==> src/rtl/uart_sync_hunter.sv <==
// uart_sync_hunter: sync-word hunt/verify/lock over a shifted bit window; all outputs registered, 1 cycle after the en bit.
// No backpressure: one bit accepted per en cycle. Define UART_SYNC_HUNTER_STATS_EN to add slip_cnt/hit_cnt/last_err.
module uart_sync_hunter #(
  parameter int SYNC_WIDTH = 16,
  parameter int FRAME_BITS = 64,
  parameter int LOCK_CNT   = 3,
  parameter int LOSS_CNT   = 2,
  parameter int MAX_ERR    = 0
) (
  input  logic                  CLK,
  input  logic                  RST,
  input  logic                  en,
  input  logic                  in_bit,
  input  logic [SYNC_WIDTH-1:0] ref_sync,
  input  logic [SYNC_WIDTH-1:0] ref_mask,
  output logic                  sync_hit,
  output logic                  frame_start,
  output logic                  locked,
  output logic                  hunting
`ifdef UART_SYNC_HUNTER_STATS_EN
  ,
  output logic [15:0]                     slip_cnt,
  output logic [15:0]                     hit_cnt,
  output logic [$clog2(SYNC_WIDTH+1)-1:0] last_err
`endif
);

  localparam int ERR_W  = $clog2(SYNC_WIDTH + 1);
  localparam int CNT_W  = (FRAME_BITS > 1) ? $clog2(FRAME_BITS) : 1;
  localparam int GOOD_W = $clog2(LOCK_CNT + 1);
  localparam int MISS_W = $clog2(LOSS_CNT + 1);

  localparam logic [ERR_W-1:0]  FILL_FULL = ERR_W'(SYNC_WIDTH);
  localparam logic [ERR_W-1:0]  FILL_OK   = ERR_W'(SYNC_WIDTH - 1);
  localparam logic [ERR_W-1:0]  FILL_ONE  = ERR_W'(1);
  localparam logic [ERR_W-1:0]  ERR_LIM   = ERR_W'((MAX_ERR > SYNC_WIDTH) ? SYNC_WIDTH : MAX_ERR);
  localparam logic [CNT_W-1:0]  LAST_BIT  = CNT_W'(FRAME_BITS - 1);
  localparam logic [CNT_W-1:0]  CNT_ONE   = CNT_W'(1);
  localparam logic [GOOD_W-1:0] GOOD_LAST = GOOD_W'(LOCK_CNT - 1);
  localparam logic [GOOD_W-1:0] GOOD_ONE  = GOOD_W'(1);
  localparam logic [MISS_W-1:0] MISS_LAST = MISS_W'(LOSS_CNT - 1);
  localparam logic [MISS_W-1:0] MISS_ONE  = MISS_W'(1);

  typedef enum logic [1:0] {
    ST_HUNT,
    ST_VERIFY,
    ST_LOCKED
  } state_t;

  state_t                state;
  logic [SYNC_WIDTH-1:0] win;
  logic [ERR_W-1:0]      fill;
  logic [CNT_W-1:0]      bit_cnt;
  logic [GOOD_W-1:0]     good;
  logic [MISS_W-1:0]     miss;

  logic [SYNC_WIDTH-1:0] new_win;
  logic [SYNC_WIDTH-1:0] diff;
  logic [ERR_W-1:0]      err;
  logic [CNT_W-1:0]      next_cnt;
  logic                  win_ok;
  logic                  match;
  logic                  boundary;

  // The window counts as full when the bit arriving now is the SYNC_WIDTH-th one.
  always_comb begin
    new_win = {win[SYNC_WIDTH-2:0], in_bit};
    diff    = (new_win ^ ref_sync) & ref_mask;
    err     = '0;
    for (int i = 0; i < SYNC_WIDTH; i++) begin
      err = err + ERR_W'(diff[i]);
    end
    win_ok   = (fill >= FILL_OK);
    match    = en && win_ok && (err <= ERR_LIM);
    boundary = en && (bit_cnt == LAST_BIT);
    next_cnt = (bit_cnt == LAST_BIT) ? '0 : bit_cnt + CNT_ONE;
  end

  always_ff @(posedge CLK) begin
    if (RST) begin
      state       <= ST_HUNT;
      win         <= '0;
      fill        <= '0;
      bit_cnt     <= '0;
      good        <= '0;
      miss        <= '0;
      sync_hit    <= 1'b0;
      frame_start <= 1'b0;
      locked      <= 1'b0;
      hunting     <= 1'b1;
    end else begin
      sync_hit    <= match;
      frame_start <= (state == ST_LOCKED) && boundary;
      if (en) begin
        win <= new_win;
        if (fill != FILL_FULL) begin
          fill <= fill + FILL_ONE;
        end
        case (state)
          ST_HUNT: begin
            if (match) begin
              bit_cnt <= '0;
              hunting <= 1'b0;
              if (LOCK_CNT == 1) begin
                state  <= ST_LOCKED;
                locked <= 1'b1;
                miss   <= '0;
              end else begin
                state <= ST_VERIFY;
                good  <= GOOD_ONE;
              end
            end else begin
              bit_cnt <= next_cnt;
            end
          end
          // Off-boundary matches here are deliberately ignored so an early
          // copy of the sync word cannot restart the frame count.
          ST_VERIFY: begin
            if (boundary) begin
              bit_cnt <= '0;
              if (match) begin
                if (good == GOOD_LAST) begin
                  state  <= ST_LOCKED;
                  locked <= 1'b1;
                  miss   <= '0;
                  good   <= '0;
                end else begin
                  good <= good + GOOD_ONE;
                end
              end else begin
                state   <= ST_HUNT;
                hunting <= 1'b1;
                good    <= '0;
              end
            end else begin
              bit_cnt <= next_cnt;
            end
          end
          ST_LOCKED: begin
            if (boundary) begin
              bit_cnt <= '0;
              if (match) begin
                miss <= '0;
              end else if (miss == MISS_LAST) begin
                state   <= ST_HUNT;
                locked  <= 1'b0;
                hunting <= 1'b1;
                miss    <= '0;
              end else begin
                miss <= miss + MISS_ONE;
              end
            end else begin
              bit_cnt <= next_cnt;
            end
          end
          default: begin
            state   <= ST_HUNT;
            locked  <= 1'b0;
            hunting <= 1'b1;
            bit_cnt <= '0;
            good    <= '0;
            miss    <= '0;
          end
        endcase
      end
    end
  end

`ifdef UART_SYNC_HUNTER_STATS_EN
  always_ff @(posedge CLK) begin
    if (RST) begin
      slip_cnt <= '0;
      hit_cnt  <= '0;
      last_err <= '0;
    end else begin
      if ((state == ST_LOCKED) && boundary && !match && (miss == MISS_LAST) &&
          (slip_cnt != 16'hFFFF)) begin
        slip_cnt <= slip_cnt + 16'd1;
      end
      if ((state == ST_LOCKED) && boundary && match && (hit_cnt != 16'hFFFF)) begin
        hit_cnt <= hit_cnt + 16'd1;
      end
      // HUNT has no frame reference, so only tracked boundaries update last_err.
      if ((state != ST_HUNT) && boundary) begin
        last_err <= err;
      end
    end
  end
`endif

endmodule

==> config.mk <==
export PLATFORM = ihp-sg13g2
export DESIGN_NAME = uart_sync_hunter
export DESIGN_NICKNAME = d
export VERILOG_FILES = /design/src/rtl/uart_sync_hunter.sv
export SDC_FILE = /design/constraint.sdc
export NUM_CORES = 1
export LEC_CHECK = 0
export BUFFER_PORTS_ARGS = -buffer_cell sg13g2_buf_1
export CAP_MARGIN = 40
export CORE_AREA = 20 20 111 114
export CTS_CLUSTER_SIZE = 4
export DETAILED_ROUTE_END_ITERATION = 8
export DIE_AREA = 0 0 131 134
export PLACE_DENSITY = 0.74
export SKIP_LAST_GASP = 1
export SYNTH_ARGS = -nofsm -noshare
export SYNTH_HDL_FRONTEND = slang
export SYNTH_SLANG_ARGS = --single-unit
==> constraint.sdc <==
create_clock -name CLK -period 1.6 [get_ports CLK]
set_clock_uncertainty 0.2 [all_clocks]
set_input_delay 0.08 -clock CLK [delete_from_list [all_inputs] [get_ports CLK]]
set_output_delay 0.08 -clock CLK [all_outputs]
set_load 0.05 [all_outputs]
# Yosys cells after proc, flatten, opt, wreduce, memory -nomap -nowiden
# Index checks and enable logic that the tools add are counted.
# W data, S select, Z words.
[totals]
reg_bits = 36
inputBits = 36
output_inout_bits = 4
word_cells = 99
[op_classes]
n_mux = 37
n_eq_ne = 15
n_addsub = 19
reduce_logical = 12
n_lt_le_gt_ge = 2
bitwise_logic = 4
[ops]
columns = ["cell", "n"]
rows = [
  ["$add A5 B1 Y5", 11],
  ["$mux W2", 16],
  ["$mux W6", 3],
  ["$pmux W2 S3", 3],
  ["$and A16 B16 Y16", 1],
  ["$xor A16 B16 Y16", 1],
  ["$ne A2 B2 Y1 const B", 7],
  ["$reduce_and A7 Y1", 2],
  ["$mux W1", 12],
  ["$pmux W6 S2", 1],
  ["$reduce_and A8 Y1", 1],
  ["$add A6 B1 Y6 const B", 1],
  ["$eq A6 B6 Y1 const B", 1],
  ["$pmux W1 S3", 2],
  ["$reduce_and A6 Y1", 1],
  ["$add A4 B1 Y5", 1],
  ["$add A5 B1 Y5 const B", 1],
  ["$ge A5 B4 Y1 const B", 1],
  ["$le A5 B1 Y1 const B", 1],
  ["$ne A5 B5 Y1 const B", 1],
  ["$add A2 B1 Y2 const B", 2],
  ["$add A3 B1 Y4", 1],
  ["$eq A2 B1 Y1 const B", 2],
  ["$eq A2 B2 Y1 const B", 2],
  ["other kinds (10)", 14],
]

# Depth between registers and ports, before layout
[logic_depth]
ltp_word = 22
mapped_depth = 7
ltp_nobuf = 6

# Worst setup path after synthesis
# Ideal clock, no wire load.
[synth_timing]
path_kind = "register -> register"
startpoint = "register bit_cnt[0]"
endpoint = "register good[1]"
t_arrival_ns = 1.180
n_path_buf = 0
t_required_ns = 1.278
path_slack_ns = 0.098
setup_ns = 0.122
period_less_slack_ns = 1.502
path_stages_with_launch = 7
cell_sequence = "dfrbpq_1 and4_2 nand4_1 o21ai_1 inv_2 o21ai_1 mux2_1"
[synth_via]
elab_chain_len = 4
[synth_lines]
columns = ["element", "line", "text"]
rows = [
  ["start: declaration", "53", "logic [CNT_W-1:0] bit_cnt;"],
  ["start signal: assignment", "113", "bit_cnt <= next_cnt;"],
  ["start signal: assignment", "136", "bit_cnt <= next_cnt;"],
  ["start signal: assignment", "153", "bit_cnt <= next_cnt;"],
  ["$eq A6 B6 Y1", "75", "boundary = en && (bit_cnt == LAST_BIT);"],
  ["$logic_and A1 B1 Y1", "75", ""],
  ["$ne A2 B2 Y1 (no source line)", "--", ""],
  ["$reduce_and A4 Y1 (no source line)", "--", ""],
  ["end signal: assignment", "128", "good <= good + GOOD_ONE;"],
  ["end: declaration", "54", "logic [GOOD_W-1:0] good;"],
]
# Every way passes these cells.
# A chain may end at the register's enable or synchronous reset.

# Worst setup path after layout
[layout_timing]
startpoint = "register win[6]"
endpoint = "register hunting"
[layout_via]
elab_chain_len = 15
elab_cells_between_ends = 17
classes_between = "add/sub (9); order compare (1); eq/ne (3); bitwise (2); reduce/logical (2)"
[layout_lines]
columns = ["element", "line", "text"]
rows = [
  ["start: declaration", "51", "logic [SYNC_WIDTH-1:0] win;"],
  ["start signal: assignment", "95", "win <= new_win;"],
  ["$xor A16 B16 Y16 *", "68", "diff = (new_win ^ ref_sync) & ref_mask;"],
  ["$and A16 B16 Y16 *", "68", ""],
  ["$add A5 B1 Y5 * (9 in a row)", "71", "err = err + ERR_W'(diff[i]);"],
  ["$le A5 B1 Y1 *", "74", "match = en && win_ok && (err <= ERR_LIM);"],
  ["$logic_and A1 B1 Y1 *", "74", ""],
  ["$ne A2 B2 Y1 (no source line)", "--", ""],
  ["$reduce_and A7 Y1 (no source line) *", "--", ""],
  ["end signal: assignment", "90", "hunting <= 1'b1;"],
  ["end signal: assignment", "103", "hunting <= 1'b0;"],
  ["end signal: assignment", "132", "hunting <= 1'b1;"],
  ["end: declaration", "19", "output logic hunting"],
]
# Mark *: on every way between the ends. The rest lies on a longest branch, timed or not.

==> flow_summary.toml <==
[status]
status = "finished, final reports clean"

[route]
drcViolationCount = 0
dr.pass1.iters = 4
drt-wirelength-per-cell_um = 20.3
via_per_inst = 5.37
drt-total-wl_um = 6950
vias = 1838
drtIter0Drc = 86
drt.antenna.violating_nets = 0

[logic_synthesis]
ys_ff_latch = 36
synth_ff_type = "dfrbpq_1"
synth_most_common_cell = "nand2_1"
syn_area_um2 = 3650
synth_area_leader_cell = "dfrbpq_1"
netlist.area_leader.share_pct = 48.4
syn_inst = 229
yosysSeqAreaShare_pct = 48.4
syn_avg_cell_area_um2 = 15.9
yosys-top-cells-count = "nand2_1, dfrbpq_1, a21oi_1"
yosys_warnings = 1
synth_area_leaders = "dfrbpq_1, xor2_1, nand2_1, a21oi_1, nor3_1"
synth.distinct_cells = 30

[global_routing]
grt.total_usage_pct = 5.67
grt_pass1_vias = 1868
grt_pass1_wl_um = 10900
antenna_found_initial = 0
grt_max_degree = 9
grt.overflow.total = 0

[setup_path]
r2r_start = "win[6]"
startpoint_type = "register"
end_kind = "register"
required_ns = 1.51
critPathMaxFanout = 6
r2r-end = "hunting"
worstSetupPathType = "reg2reg"
rrSetupSlack_ns = 0.06
cp.arrival_ns = 1.44
reg2reg_depth = 9

[min_path]
hold_class = "in2reg"
hold_end = "good[0]"
worstHoldStart = "ref_mask[0]"
worstHoldPathCells = 5

[die]
fp.dieW_um = 131
tap_cells = 0
core_region_area_um2 = 8230
start_util_pct = 44.3
die_y_um = 134
fp.dieArea_um2 = 17600
ios = 40
rows = 24

[cts]
cts_tree = "done"
cts.reportedPaths.clkPinSlew_ns = 0.04
clkLatencyLatePin_ns = 0.22
clk_path_buf_depth = 2
clock-sinks = 36
cts_buffers = 9
root_buffer = "buf_4"
htree_levels = 3

[finish]
fin_nets = 376
layout-drive-gt1-share_pct = 5.26
final_cells = 342
num_antenna_cells = 0
syn2layout_area_growth_pct = 24.8

[timing]
min_period_over_period_pct = 96.1
finalSetupViolations = 0
finalHoldViolCount = 0
slew_headroom_pct = 91.2
fin_crit_ns = 1.54
rsz0062_at_grt = "yes"
drv_fanout = 0
drv_slew = 0
worst_pin_slew_ns = 0.220
max_freq_mhz = 651

[pwr]
power_leakage_uw = 0.239
p_per_area_nw_per_um2 = 386
power_uw = 1750
ir_worst_vdd_uv = 6220

[placement]
hpwl_um = 5550
port_buffers = 39
finalWeightedCongestion = 0.563
dp.cells = 321

[job]
drv_cap = 0
-- power by group --
part | switching (uW) | internal (uW)
clock network | 205 | 213
registers | 6.52 | 1220
logic | 61.9 | 44.2
total | 273 | 1480
-- cells in the final DEF (no fill, tap or decap), types with 8 or more instances in the layout --
cell / n
xor2_1: 22
dfrbpq_1: 34
a21oi_1: 25
nand2_1: 41
a22oi_1: 9
nand3_1: 9
nor3_1: 11
tiehi: 36
o21ai_1: 8
inv_1: 9
nor2_1: 12
buf_4: 9
buf_1: 67
-- how the worst max path moves through the flow --
stage | startpoint | end | slack (ns) | cells past startpoint
after global routing | win[3] | good[0] | -0.04 | 8
after floorplan | bit_cnt[0] | good[1] | 0.1 | 6
after global placement | win[0] | good[0] | 0.02 | 7
after CTS | win[0] | good[0] | 0.0003 | 7
final | win[6] | hunting | 0.06 | 9
after detailed placement | win[0] | good[0] | 0.01 | 7
-- kinds of logic (layout without fill, tap and decap cells) --
kind of cell           after synthesis  in the layout  share of synthesized area (%)
XOR/XNOR                            25             25                           9.96
other                                1             36                          0.199
buffers and inverters               14             92                           2.99
multiplexers                         1              1                          0.498
flip-flops                          36             36                           48.4
AO/OA/AOI/OAI                       46             46                           12.4
AND/OR/NAND/NOR                    106            106                           25.6
-- per-stage QoR --
stage                     area (um^2)  hold WS [ns]  setup slack, ns  setup TNS, ns  utilization [%]
final                            4550        0.0557           0.0630              0             55.3
after global routing             4550        0.0520          -0.0361         -0.108             55.3
after CTS                        4480        0.0444         0.000294              0             54.5
after detailed placement         4300        0.0692           0.0130              0             52.2
after global placement           4300        0.0646           0.0247              0             52.2
after floorplan                  3900       -0.0101           0.0979              0                -
-- repair_timing --
item | CTS | global route
resized for setup | 0 | 6
hold buffers | 2 | 0
setup endpoints to repair | 0 | 11
hold endpoints to repair | 6 | 0
setup buffers | 0 | 6
-- metal layers --
| layer | vias up | wire length, um | GRT usage, % |
|---|---|---|---|
| Metal4 | 0 | 85 | 0 |
| Metal5 | - | 0 | 0 |
| Metal2 | 810 | 3730 | 14.2 |
| Metal1 | 1015 | - | - |
| Metal3 | 13 | 3130 | 9.21 |
-- critical path: stages (launching register included) --
cell and delay, ns:
dfrbpq_1 0.21, xor2_1 0.11, a22oi_1 0.10, nand4_1 0.18, buf_2 0.12, buf_1 0.07
nor4_2 0.11, buf_2 0.14, nor2b_1 0.04, or3_1 0.12
-- flip-flops by register name (all words and copies together) (netlist names) --
register and cells:
good 2, hunting 1, locked 1, sync_hit 1
miss 2, win 15, state 2, frame_start 1
fill 5, bit_cnt 6
-- cell type report --
class                   instances  area (um^2)
repair buffers                 73          570
inverters                       6         34.5
multi-input cells             178         1770
clock buffers                   9          131
clock inverters                 4         21.8
fillers                       497         3680
tie cells                      36          261
flip-flops and latches         36         1770
No activity file was read; power rests on OpenSTA's default activity.
